==> src/rtl/vga_text_pkg.sv <==
// Shared types and constants for the hardware text console that drives the
// VGA text buffer through the main_clk I/O port.
package vga_text_pkg;

    typedef enum logic [2:0] {
        IDLE   = 3'd0,
        PUT    = 3'd1,
        SCR_RD = 3'd2,
        SCR_W1 = 3'd3,
        SCR_W2 = 3'd4,
        SCR_WR = 3'd5,
        CLR    = 3'd6
    } state_t;

    localparam logic [7:0] CH_BS    = 8'h08;
    localparam logic [7:0] CH_LF    = 8'h0A;
    localparam logic [7:0] CH_FF    = 8'h0C;
    localparam logic [7:0] CH_CR    = 8'h0D;
    localparam logic [7:0] CH_SPACE = 8'h20;

    localparam int CELL_BYTES        = 3;
    localparam int VGA_RESERVED_BASE = 20476;

    // 0x7F (DEL) is the only code at or above 0x20 that is not drawn
    function automatic logic is_printable(input logic [7:0] c);
        return ((c >= 8'h20) && (c <= 8'h7E)) || c[7];
    endfunction

endpackage

==> src/rtl/vga_text_console.sv <==
// Byte-stream text terminal: cursor tracking, 3-byte cell writes, control codes
// and word-copy scrolling, acting as an initiator on the VGA memory I/O port.
module vga_text_console
    import vga_text_pkg::*;
#(
    parameter int COLS      = 80,
    parameter int ROWS      = 30,
    parameter int TEXT_BASE = 0
) (
    input  logic        main_clk,
    input  logic        rst_n,
    input  logic        char_valid,
    output logic        char_ready,
    input  logic [7:0]  char_data,
    input  logic [7:0]  color_fg,
    input  logic [7:0]  color_bg,
    output logic        io_req,
    input  logic        io_gnt,
    output logic        io_do_write,
    output logic        io_do_byte_op,
    output logic [14:0] io_addr,
    output logic [15:0] io_write_data,
    input  logic [15:0] io_read_data,
    output logic [6:0]  cursor_col,
    output logic [4:0]  cursor_row,
    output logic        busy
);

    localparam int          ROW_BYTES  = COLS * CELL_BYTES;
    localparam logic [14:0] BASE_A     = 15'(TEXT_BASE);
    localparam logic [14:0] ROW_A      = 15'(ROW_BYTES);
    localparam logic [14:0] LAST_ROW_A = 15'(TEXT_BASE + (ROWS - 1) * ROW_BYTES);
    localparam logic [14:0] LAST_DST_A = LAST_ROW_A - 15'd2;
    localparam logic [14:0] END_A      = 15'(TEXT_BASE + ROWS * ROW_BYTES - 1);
    localparam logic [6:0]  COL_LAST   = 7'(COLS - 1);
    localparam logic [4:0]  ROW_LAST   = 5'(ROWS - 1);

    state_t      state;
    logic [1:0]  phase;
    logic [14:0] addr;
    logic [6:0]  col;
    logic [4:0]  row;
    logic [7:0]  ch, fg, bg;
    logic [15:0] word;
    logic        rdy_en;

    logic        accept;
    logic        wr_phase;
    logic [14:0] cell_addr;
    logic [14:0] addr_sum;
    logic [7:0]  cur_byte;

    assign accept    = char_valid & char_ready;
    assign cell_addr = 15'(TEXT_BASE + CELL_BYTES * (int'(row) * COLS + int'(col)));
    // Single incrementer serves cell bytes, clear bytes and scroll words
    assign addr_sum  = addr + ((state == SCR_WR) ? 15'd2 : 15'd1);

    always_comb begin
        cur_byte = bg;
        case (phase)
            2'd0:    cur_byte = (state == PUT) ? ch : CH_SPACE;
            2'd1:    cur_byte = fg;
            default: cur_byte = bg;
        endcase
    end

    always_comb begin
        io_req        = (state == PUT) || (state == SCR_RD) || (state == SCR_WR) || (state == CLR);
        wr_phase      = (state == PUT) || (state == SCR_WR) || (state == CLR);
        io_do_write   = io_req & io_gnt & wr_phase;
        io_do_byte_op = (state == PUT) || (state == CLR);
        io_addr       = (state == SCR_RD) ? addr + ROW_A : addr;
        io_write_data = 16'h0000;
        if (io_do_byte_op)
            io_write_data = {cur_byte, cur_byte};
        else if (state == SCR_WR)
            io_write_data = word;
    end

    assign char_ready = rdy_en & (state == IDLE);
    assign busy       = (state != IDLE);
    assign cursor_col = col;
    assign cursor_row = row;

    always_ff @(posedge main_clk or negedge rst_n) begin
        if (!rst_n) begin
            state  <= IDLE;
            phase  <= 2'd0;
            addr   <= 15'd0;
            col    <= 7'd0;
            row    <= 5'd0;
            ch     <= 8'h00;
            fg     <= 8'h00;
            bg     <= 8'h00;
            word   <= 16'h0000;
            rdy_en <= 1'b0;
        end else begin
            rdy_en <= 1'b1;
            case (state)
                IDLE: if (accept) begin
                    ch <= char_data;
                    fg <= color_fg;
                    bg <= color_bg;
                    if (is_printable(char_data)) begin
                        state <= PUT;
                        phase <= 2'd0;
                        addr  <= cell_addr;
                    end else if (char_data == CH_LF) begin
                        col <= 7'd0;
                        if (row < ROW_LAST) begin
                            row <= row + 5'd1;
                        end else begin
                            state <= SCR_RD;
                            addr  <= BASE_A;
                        end
                    end else if (char_data == CH_CR) begin
                        col <= 7'd0;
                    end else if (char_data == CH_BS) begin
                        if (col != 7'd0) col <= col - 7'd1;
                    end else if (char_data == CH_FF) begin
                        state <= CLR;
                        phase <= 2'd0;
                        addr  <= BASE_A;
                    end
                end
                PUT: if (io_gnt) begin
                    addr <= addr_sum;
                    if (phase == 2'd2) begin
                        phase <= 2'd0;
                        state <= IDLE;
                        if (col == COL_LAST) begin
                            col <= 7'd0;
                            if (row < ROW_LAST) begin
                                row <= row + 5'd1;
                            end else begin
                                // cell already written, so it scrolls up with its row
                                state <= SCR_RD;
                                addr  <= BASE_A;
                            end
                        end else begin
                            col <= col + 7'd1;
                        end
                    end else begin
                        phase <= phase + 2'd1;
                    end
                end
                SCR_RD: if (io_gnt) state <= SCR_W1;
                SCR_W1: state <= SCR_W2;
                SCR_W2: begin
                    word  <= io_read_data;
                    state <= SCR_WR;
                end
                SCR_WR: if (io_gnt) begin
                    if (addr == LAST_DST_A) begin
                        state <= CLR;
                        phase <= 2'd0;
                        addr  <= LAST_ROW_A;
                    end else begin
                        addr  <= addr_sum;
                        state <= SCR_RD;
                    end
                end
                CLR: if (io_gnt) begin
                    addr  <= addr_sum;
                    phase <= (phase == 2'd2) ? 2'd0 : phase + 2'd1;
                    if (addr == END_A) begin
                        state <= IDLE;
                        phase <= 2'd0;
                        col   <= 7'd0;
                        if (ch == CH_FF) row <= 5'd0;
                    end
                end
                default: state <= IDLE;
            endcase
        end
    end

endmodule

==> config.mk <==
export PLATFORM = ihp-sg13g2
export DESIGN_NAME = vga_text_console
export DESIGN_NICKNAME = d
export VERILOG_FILES = /design/src/rtl/vga_text_pkg.sv /design/src/rtl/vga_text_console.sv
export SDC_FILE = /design/constraint.sdc
export NUM_CORES = 1
export LEC_CHECK = 0
export ABC_AREA = 1
export BUFFER_PORTS_ARGS = -buffer_cell sg13g2_buf_4
export CAP_MARGIN = 10
export CORE_ASPECT_RATIO = 1.1
export CORE_MARGIN = 17
export CORE_UTILIZATION = 53
export CTS_BUF_LIST = sg13g2_buf_2 sg13g2_buf_4 sg13g2_buf_8
export CTS_CLUSTER_SIZE = 7
export DETAILED_ROUTE_END_ITERATION = 8
export PLACE_DENSITY = 0.87
export SYNTH_ARGS = -nofsm -noshare
export SYNTH_HDL_FRONTEND = slang
export SYNTH_SLANG_ARGS = --single-unit
==> constraint.sdc <==
create_clock -name main_clk -period 3.3 [get_ports main_clk]
set_input_delay 0.165 -clock main_clk [delete_from_list [all_inputs] [get_ports main_clk]]
set_output_delay 0.165 -clock main_clk [all_outputs]
set_load 0.02 [all_outputs]
==> results of run 1 <==
[stage by stage]
step | setup WS (ns) | instances | power [uW]
floorplan | 1.62 | 670 | 3810
global placement | 1.36 | 766 | 4530
detailed placement | 1.29 | 766 | 4650
CTS | 1.23 | 795 | 5280
global route | 0.976 | 807 | 5680
finish | 1.18 | 807 | 5320
[Yosys cell counts (all sizes together), types with 2 or more instances]
cell    instances  area, um^2
nor3           13         125
mux2           17         308
nand3          32         290
buf            31         243
xor2            6        87.1
dfrbpq         73        3580
inv            92         506
and2            4        36.3
nor2           78         581
nand2b         11         105
xnor2          25         363
a22oi          16         174
nor4            8        87.1
nand4           6        65.3
o21ai          69         626
a21oi          57         517
nor2b          11         103
nand2         102         762
nand3b          4        50.8
a221oi          2        29.0
a21o           11         140
[critical path: cells and delay by family (launching register included)]
kind / cells / cell delay (ns)
compound gates: 2 / 0.23
buf+inv: 5 / 0.59
simple gates: 4 / 0.58
flops: 1 / 0.22
[placed cells by master (no fill, tap or decap), drive strengths merged, types with 4 or more instances in the layout]
cell and count:
a21oi 57, a22oi 16, xor2 6, o21ai 69
nor4 8, nor2 78, nand3b 4, a21o 11
nor2b 11, nand3 32, nand2 102, buf 144
dfrbpq 73, dlygate4sd3 17, mux2 17, inv 99
xnor2 25, nand2b 11, nand4 6, nor3 13
and2 4
[final timing paths]
path | start | slack [ns] | cells after the start | end
max in group asynchronous | rst_n | 1.94 | 6 | addr[4]
worst max-delay path | state[0] | 1.18 | 11 | io_write_data[10]
worst max register to register | state[0] | 1.24 | 13 | addr[10]
worst min-delay path | io_read_data[5] | 0.02 | 3 | word[5]
min in group asynchronous | rst_n | 0.39 | 2 | ch[6]
worst min register to register | word[6] | 0.30 | 2 | word[6]
[registers in the layout, summed over array words and instances (netlist names)]
name        flops
ch              8
addr           15
cursor_col      7
bg              8
cursor_row      5
fg              8
word           16
state           3
rdy_en          1
phase           2
[layer usage]
| metal | part of all wire, % | vias up | track usage [%] |
|---|---|---|---|
| Metal5 | 0.19 | - | 0 |
| Metal1 | - | 2521 | - |
| Metal4 | 6.4 | 9 | 0.134 |
| Metal3 | 40 | 254 | 15.0 |
| Metal2 | 53 | 2304 | 25.8 |
[power groups by stage]
stage | registers [uW] | logic (uW) | clock network (uW)
global placement | 1970 | 2560 | 0
CTS | 1980 | 2690 | 617
floorplan | 1900 | 1910 | 0
detailed placement | 1980 | 2670 | 0
finish | 1980 | 2730 | 612
global route | 2020 | 3010 | 657
[logic make-up after synthesis]
logic type | share of synthesized area, %
AOI/OAI and AO/OA | 16.9
xor gates and xnor gates | 5.12
buffers and inverters | 8.52
DFF | 40.7
muxes | 3.51
other | 0.0825
and+or+nand+nor | 25.2
[layout make-up]
| class | instances | area share (%) |
|---|---|---|
| repair buffers | 144 | 17.2 |
| clock inverters | 7 | 0.351 |
| tie cells | 1 | 0.0669 |
| multi-input cells | 473 | 41.2 |
| flip-flops and latches | 73 | 33.0 |
| inverters | 92 | 4.67 |
| clock buffers | 17 | 3.61 |
[what timing repair did]
item                                   in CTS  in global routing
setup endpoints to repair                   0                  0
endpoints found under the hold margin       5                 12
hold buffers                                5                 12
==> metrics, run 1 <==
Area Growth Syn to Fin=23.3%; nets@finish=846; Setup Buffers After CTS=0; clock latency on the worst-skew pair=0.33 ns; Vias=5088; critical path endpoint category=output port; Hold/Removal Path Class=in -> reg; sequential power share=37.2%; post-synth net total=714; Core ar.=16200 um^2; Die H=169 um; WL final=20400 um; post-route clock period utilization=64.2%; first-pass GRT wire length=30600 um; Max-Cap Viols=0; DRC=0; Metal3 Routed Length=8170 um; crit path cell chain=inv_2, nor2_2, inv_1, nor2_1, buf_1, inv_1, nor2b_1, nand2_1, a21o_1, o21ai_1, buf_4; Hold Vio Cnt, Final=0; Achievable Freq=472 MHz; critical path arrival=1.95 ns; pins over their fanout limit=1; Comb power frac=51.3%; GRT Total Usage=9.95%; switching share of power=39.7%; CTS tree=done; grt ovf=0; mapped cell area=8800 um^2; Max Transition Viols Final=0; number of global-route vias before repair=4741; final core occ=67.0%; clock tree buffer depth=2; die footprint=26500 um^2; initial antenna violation count=0; pwr/cell area=491 nW/um^2; critical path type=reg -> out; drt pass-1 iters=5; io pins=92; main flop type after synthesis=dfrbpq_1; normalized max-slew margin=84.9%; Avg WL per Cell=25.3 um; register cell area after layout=3580 um^2; RSZ-0062 raised after global routing=false; Starting Density=54.3%; GPL Wtd Cong=0.552; Routed Antenna Nets=0; total CTS buffers=17; crit path max-delay cell type=nor2b_1; post-DP HPWL=15700 um; register area share after synthesis=40.7%; Placed Area=10100 um^2; DR vias/cell=6.30; Synth Area per Inst=13.1 um^2; ANT cells=0; setup violators final=0; post_cts resized=0; Cells after Synth=670; TAP cells=0; CP max stage delay=0.25 ns; worst hold slack=0.0206 ns; library cells used by synthesis=30; Yosys warnings=1; VDD IR max=8.18 mV; maximum fanout along the worst path=7; IO Port Bufs=91; Worst-Margin Slew=0.379 ns; status=finished, violations left; Die X=157 um; crit path time final=2.12 ns; synthesis-stage register bit count=73; Setup TNS Final=0 ns; clk slew on worst S/H paths=0.03 ns; Multi-input gate area=4460 um^2; WL Metal2=10900 um; Clock Sinks=73; WL Metal4=1300 um; Leak Pwr=0.415 uW; Cell Rows=35; CP startpoint kind=flop; power share of the clock group=11.5%; largest net degree at the start of global routing=17; share of cells above drive strength 1=15.4%; drt initial violations=453; design area=10800 um^2; Int Pwr=3210 uW; clock skew=0.00576 ns; fillers=785; violated checks=fanout limit; Root Driver=buf_4; Req. time, crit path=3.13 ns; switching power=2120 uW; most used cell, CP=inv_1; H-Tree Depth=4
No activity file was read; power rests on OpenSTA's default activity.
==> run 2: changes to the inputs <==
==> constraint.sdc (replaced) <==
create_clock -name main_clk -period 2.14 [get_ports main_clk]
set_input_delay 0.107 -clock main_clk [delete_from_list [all_inputs] [get_ports main_clk]]
set_output_delay 0.107 -clock main_clk [all_outputs]
set_load 0.02 [all_outputs]
==> metrics, run 2 (synthesis gave the netlist of run 1 again) <==
Root Driver=buf_4; DR vias/cell=6.29 (-0.24%); pins over their fanout limit=1 (unchanged); flop-to-flop setup slack=0.23 ns (-1.01 ns); Area Growth Syn to Fin=28.3%; Req. time, crit path=2.35 ns (-0.78 ns); Max-Cap Viols=0 (unchanged); number of global-route vias before repair=5059 (+6.7%); Avg WL per Cell=24.5 um (-2.9%); Cell Rows=35 (unchanged); Worst Setup EP=addr[14]; CP startpoint kind=flop; DP Cell Count=771 (+0.65%); most frequent cells in the layout=inv_1 (96), nand2_1 (96), buf_4 (92); first-pass GRT wire length=32500 um (+6.1%); largest net degree at the start of global routing=17 (unchanged); Worst-Margin Slew=0.382 ns (+0.00265 ns); Design Power=8240 uW (+55%); max reg flops=16 (unchanged); GRT Total Usage=10.6% (+0.62 points); Setup Buffers After CTS=0 (unchanged); Core ar.=16200 um^2 (unchanged); Setup TNS Final=0 ns (unchanged); Worst R2R End=addr[14]; status=finished, violations left; ANT cells=0 (unchanged); Regs by FF count=word (16), addr (15); drt initial violations=313 (-31%); nets@finish=875 (+3.4%); post-DP HPWL=15500 um (-1.2%); clock latency on the worst-skew pair=0.34 ns (about the same); Starting Density=54.3% (unchanged); GPL Wtd Cong=0.553 (+0.20%); critical path arrival=2.12 ns (+0.17 ns); crit path time final=1.91 ns; Achievable Freq=524 MHz; WL Metal4=1620 um (+24%); RR Startpoint=state[0]; TAP cells=0 (unchanged); die footprint=26500 um^2 (unchanged); Hold Vio Cnt, Final=0 (unchanged); Leak Pwr=0.405 uW (-2.5%); worst reg-to-reg path cell count=12 (-1); io pins=92 (unchanged); DRC=0 (unchanged); Finished Layout Cells=836 (+3.6%); Hold/Removal Path Class=in -> reg; share of cells above drive strength 1=15.2% (-0.17 points); setup violators final=0 (unchanged); normalized max-slew margin=84.8% (-0.11 points); Metal3 Routed Length=8350 um (+2.3%); total CTS buffers=17 (unchanged); post-route clock period utilization=89.2%; Clock Sinks=73 (unchanged); drt pass-1 iters=4 (-1); VDD IR max=19.4 mV (+140%); WL final=20500 um (+0.57%); RSZ-0062 raised after global routing=false; pwr/cell area=731 nW/um^2 (+49%); critical path endpoint category=flop; initial antenna violation count=0 (unchanged); Die H=169 um (unchanged); Routed Antenna Nets=0 (unchanged); critical path type=reg -> reg; final core occ=69.7% (+2.7 points); WL Metal2=10500 um (-3.2%); clock tree buffer depth=2 (unchanged); clk slew on worst S/H paths=0.03 ns (about the same); H-Tree Depth=4 (unchanged); Vias=5258 (+3.3%); maximum fanout along the worst path=8 (+1); crit path from=state[0]; Top reg by flops=word; grt ovf=0 (unchanged); clock skew=0.0106 ns (+0.00487 ns); Max Transition Viols Final=0 (unchanged); Die X=157 um (unchanged); CTS tree=done; violated checks=fanout limit; IO Port Bufs=91 (unchanged)
-- run 2: cell count changes in the layout (fill, tap and decap cells not counted), sizes merged --
cell | before | now
dlygate4sd3 | 17 | 41
buf | 144 | 149
-- run 2: final cells by class --
| class | count | area [um^2] |
|---|---|---|
| multi-input combinational | 473 | 4470 |
| sequential | 73 | 3580 |
| clock buffer | 17 | 392 |
| inverter | 92 | 506 |
| timing repair buffer | 173 | 2290 |
| clock inverter | 7 | 38.1 |
| tie | 1 | 7.26 |
| fill | 730 | 4910 |
-- run 2: per-stage QoR --
step	cell area, um^2	hold WS [ns]	setup slack [ns]
finish	11300	0.117	0.231
CTS	11300	0.0975	0.156
floorplan	8800	0.204	0.463
detailed placement	10200	0.286	0.309
global route	11300	0.104	0.0161
global placement	10200	0.281	0.428
-- run 2: metal layers --
metal / up-vias / track usage, %
Metal5: - / 0
Metal1: 2572 / -
Metal4: 2 / 0.807
Metal2: 2429 / 27.2
Metal3: 255 / 15.5
-- run 2: how the worst min path moves through the flow --
| stage | startpoint | endpoint | slack, ns | depth (start not counted) |
|---|---|---|---|---|
| 3_5_place_dp | word[1] | word[1] | 0.29 | 2 |
| 6_report | io_gnt | state[0] | 0.12 | 5 |
| 2_1_floorplan | rst_n | addr[0] | 0.20 | 0 |
| 5_1_grt | io_gnt | state[2] | 0.10 | 5 |
| 3_3_place_gp | word[10] | word[10] | 0.28 | 2 |
| 4_1_cts | io_gnt | state[0] | 0.1 | 5 |
-- run 2: timing repair --
item                                    CTS  global route
endpoints found under the hold margin    42             0
endpoints found under the setup margin    0             6
hold buffers                             41             0
gates resized for setup                   0             3
-- run 2: critical path, stage by stage (launching register included) --
cell	delay, ns
dfrbpq_1	0.21
nor2_1	0.14
nand2_2	0.14
nor2b_1	0.12
nand2_1	0.12
nand2b_1	0.08
o21ai_1	0.08
a221oi_1	0.13
nor2b_2	0.22
buf_1	0.19
nand3_1	0.16
o21ai_1	0.14
a21oi_1	0.05
-- run 2: power by group --
group / internal (uW) / switching, uW
logic: 1710 / 2510
clock network: 573 / 376
registers: 2700 / 367
==> run 3: changes to the inputs <==
--- a/config.mk
+++ b/config.mk
@@ -5,7 +5,7 @@
 export SDC_FILE = /design/constraint.sdc
 export NUM_CORES = 1
 export LEC_CHECK = 0
-export ABC_AREA = 1
+export ABC_AREA = 0
 export BUFFER_PORTS_ARGS = -buffer_cell sg13g2_buf_4
 export CAP_MARGIN = 10
 export CORE_ASPECT_RATIO = 1.1
@@ -14,7 +14,7 @@
 export CTS_BUF_LIST = sg13g2_buf_2 sg13g2_buf_4 sg13g2_buf_8
 export CTS_CLUSTER_SIZE = 7
 export DETAILED_ROUTE_END_ITERATION = 8
-export PLACE_DENSITY = 0.87
+export PLACE_DENSITY = 0.85
 export SYNTH_ARGS = -nofsm -noshare
 export SYNTH_HDL_FRONTEND = slang
 export SYNTH_SLANG_ARGS = --single-unit
==> metrics, run 3 <==
status=finished, violations left; violated checks=fanout limit; most used cell, CP=buf_1; critical path arrival=1.82 ns (-0.30 ns); Area Growth Syn to Fin=12.8%; largest family of logic cells by synthesized area=simple AND/OR/NAND/NOR gates; Die H=181 um (+7.2%); complex-gate fraction of the synthesized area=17.2% (+0.28 points); Vias=5546 (+5.5%); share of cells above drive strength 1=16.6% (+1.4 points); post-synthesis mux area share=8.19% (+4.7 points); CP startpoint kind=flop; commonest non-fill, non-tap cell in the layout=buf_4; Routed Antenna Nets=0 (unchanged); GRT Total Usage=9.71% (-0.86 points); Largest delay share family, worst path=simple AND/OR/NAND/NOR gates; H-Tree Depth=4 (unchanged); Avg WL per Cell=26.1 um (+6.5%); VDD IR max=14.7 mV (-24%); Max Transition Viols Final=0 (unchanged); post-route clock period utilization=89.8% (+0.63 points); RSZ-0062 raised after global routing=false; Leak Pwr=0.536 uW (+32%); critical path type=reg -> out; CP bufs+invs=3 (+2); xor/xnor share of the synthesized area=4.03% (-1.1 points); main flop type after synthesis=dfrbpq_1; Starting Density=54.6% (+0.23 points); simple-gate share of the synthesized area=25.4% (+0.19 points); register area share after synthesis=34.2% (-6.5 points); clk slew on worst S/H paths=0.03 ns (about the same); CP max stage delay=0.25 ns (+0.03 ns); number of global-route vias before repair=5402 (+6.8%); clock latency on the worst-skew pair=0.23 ns (-0.11 ns); TAP cells=0 (unchanged); Cell Rows=38 (+8.6%); total CTS buffers=17 (unchanged); Achievable Freq=520 MHz (-0.70%); Synth Area per Inst=14.8 um^2 (+13%); post-synth net total=751 (+5.2%); library cells used by synthesis=41 (+37%); drt initial violations=434 (+39%); maximum fanout along the worst path=8 (unchanged); normalized max-slew margin=86.2% (+1.4 points); die footprint=30400 um^2 (+15%); critical path endpoint category=output port; Hold Vio Cnt, Final=0 (unchanged); Yosys top cell area share=34.2% (-6.5 points); worst hold stages=3 (-2); clock skew=0.0142 ns (+0.00362 ns); Die X=168 um (+7.1%); area leader, netlist=dfrbpq_1; Req. time, crit path=2.03 ns (-0.32 ns); setup violators final=0 (unchanged); IO Port Bufs=91 (unchanged); Yosys warnings=1 (unchanged); Core ar.=19200 um^2 (+18%); synthesis-stage register bit count=73 (unchanged); post-DP HPWL=17600 um (+14%); clock tree buffer depth=2 (unchanged); nets@finish=865 (-1.1%); DRC=0 (unchanged); ANT cells=0 (unchanged); Clock Sinks=73 (unchanged); drt pass-1 iters=5 (+1); Worst-Margin Slew=0.347 ns (-0.0347 ns); crit path time final=1.92 ns (+0.0135 ns); WL final=21600 um (+5.3%); first-pass GRT wire length=34900 um (+7.5%); io pins=92 (unchanged); Cells after Synth=707 (+5.5%); Synth area leaders=dfrbpq_1 (34%), mux2_1 (7.6%), o21ai_1 (6.2%), nand2_1 (3.9%), nor2_1 (3.8%); pwr/cell area=696 nW/um^2 (-4.7%); Hold/Removal Path Class=in -> reg; initial antenna violation count=0 (unchanged); max reg flops=16 (unchanged); Root Driver=buf_8; crit path cell chain=nand2b_1, nor2_1, buf_1, buf_1, a221oi_1, nor3_1, a21o_1, buf_4; Setup TNS Final=0 ns (unchanged); Design Power=8210 uW (-0.42%); top post-synthesis cells by count=dfrbpq_1 (73), o21ai_1 (72), nand2_1 (56), nor2_1 (55), mux2_1 (44); CTS tree=done; Regs by FF count=word (16), addr (15); most frequent cell after synthesis=dfrbpq_1; worst reg-to-reg path cell count=10 (-2); DR vias/cell=6.71 (+6.8%); crit path max-delay cell type=nor3_1; GPL Wtd Cong=0.578 (+4.5%); Max-Cap Viols=0 (unchanged); pins over their fanout limit=1 (unchanged); grt ovf=0 (unchanged); mapped cell area=10500 um^2 (+19%); largest net degree at the start of global routing=17 (unchanged); critical path depth=8 (-4); most frequent cells in the layout=buf_4 (92), dfrbpq_1 (73), o21ai_1 (72); Top reg by flops=word
## run 3: cell types whose count changed after synthesis, moves of 12 or more
cell      before  now
inv_1         89   23
nand2_1       96   56
mux2_1        17   44
a21oi_1       57   35
nor2_1        74   55
a221oi_1       2   19
buf_4          0   16
buf_8          0   16
nand3_1       32   16
nor3_1        12   27
nand2b_1      10   24
and2_1         4   17
nor2b_1       10   23
a21o_1        11   23
## run 3: metal layers
layer / GRT usage, % / wire length [um] / up-vias
Metal1: - / - / 2757
Metal2: 25.6 / 11100 / 2529
Metal3: 14.2 / 9070 / 252
Metal4: 0.430 / 1380 / 8
Metal5: 0 / 39 / -
## run 3: cell type report
type                    instances  area (um^2)
flip-flops and latches         73         3580
clock buffers                  17          401
repair buffers                166         1880
clock inverters                 7         38.1
tie cells                       1         7.26
multi-input cells             536         5740
inverters                      26          147
fillers                       997         7380
## run 3: final timing paths
kind	start	end	slack [ns]
worst max-delay path	state[1]	io_write_data[6]	0.22
worst min-delay path	color_fg[5]	fg[5]	0.05
worst max register to register	cursor_row[1]	addr[9]	0.22
worst min register to register	word[5]	word[5]	0.32
max in group asynchronous	rst_n	cursor_row[0]	1.31
min in group asynchronous	rst_n	state[0]	0.09
## run 3: power breakdown
| group | switching [uW] | internal, uW | total [uW] |
|---|---|---|---|
| clock | 375 | 587 | 962 |
| sequential | 356 | 2680 | 3040 |
| combinational | 2340 | 1870 | 4210 |
## run 3: tightest hold or removal path, stage by stage
cell     delay (ns)
buf_4          0.06
nand2_1        0.03
o21ai_1        0.04
## run 3: what timing repair did
item | 4_1_cts | 5_1_grt
hold buffers | 0 | 0
setup buffers | 0 | 0
resized for setup | 0 | 2
endpoints found under the setup margin | 0 | 2
## run 3: kinds of logic after synthesis
logic type | Yosys count
other cells | 1
compound gates | 172
xor+xnor | 29
buf+inv | 97
simple gates | 289
flops | 73
mux | 46
## run 3: stage by stage
stage               setup slack [ns]  std cells  util [%]  instance area (um^2)  hold WS (ns)
finish                         0.218        826      61.5                 11800        0.0511
global route                 0.00583        826      61.5                 11800        0.0269
CTS                            0.187        826      61.5                 11800        0.0412
detailed placement             0.239        802      59.2                 11300         0.275
global placement               0.274        802      59.2                 11300         0.270
floorplan                      0.534        707         -                 10500         0.203
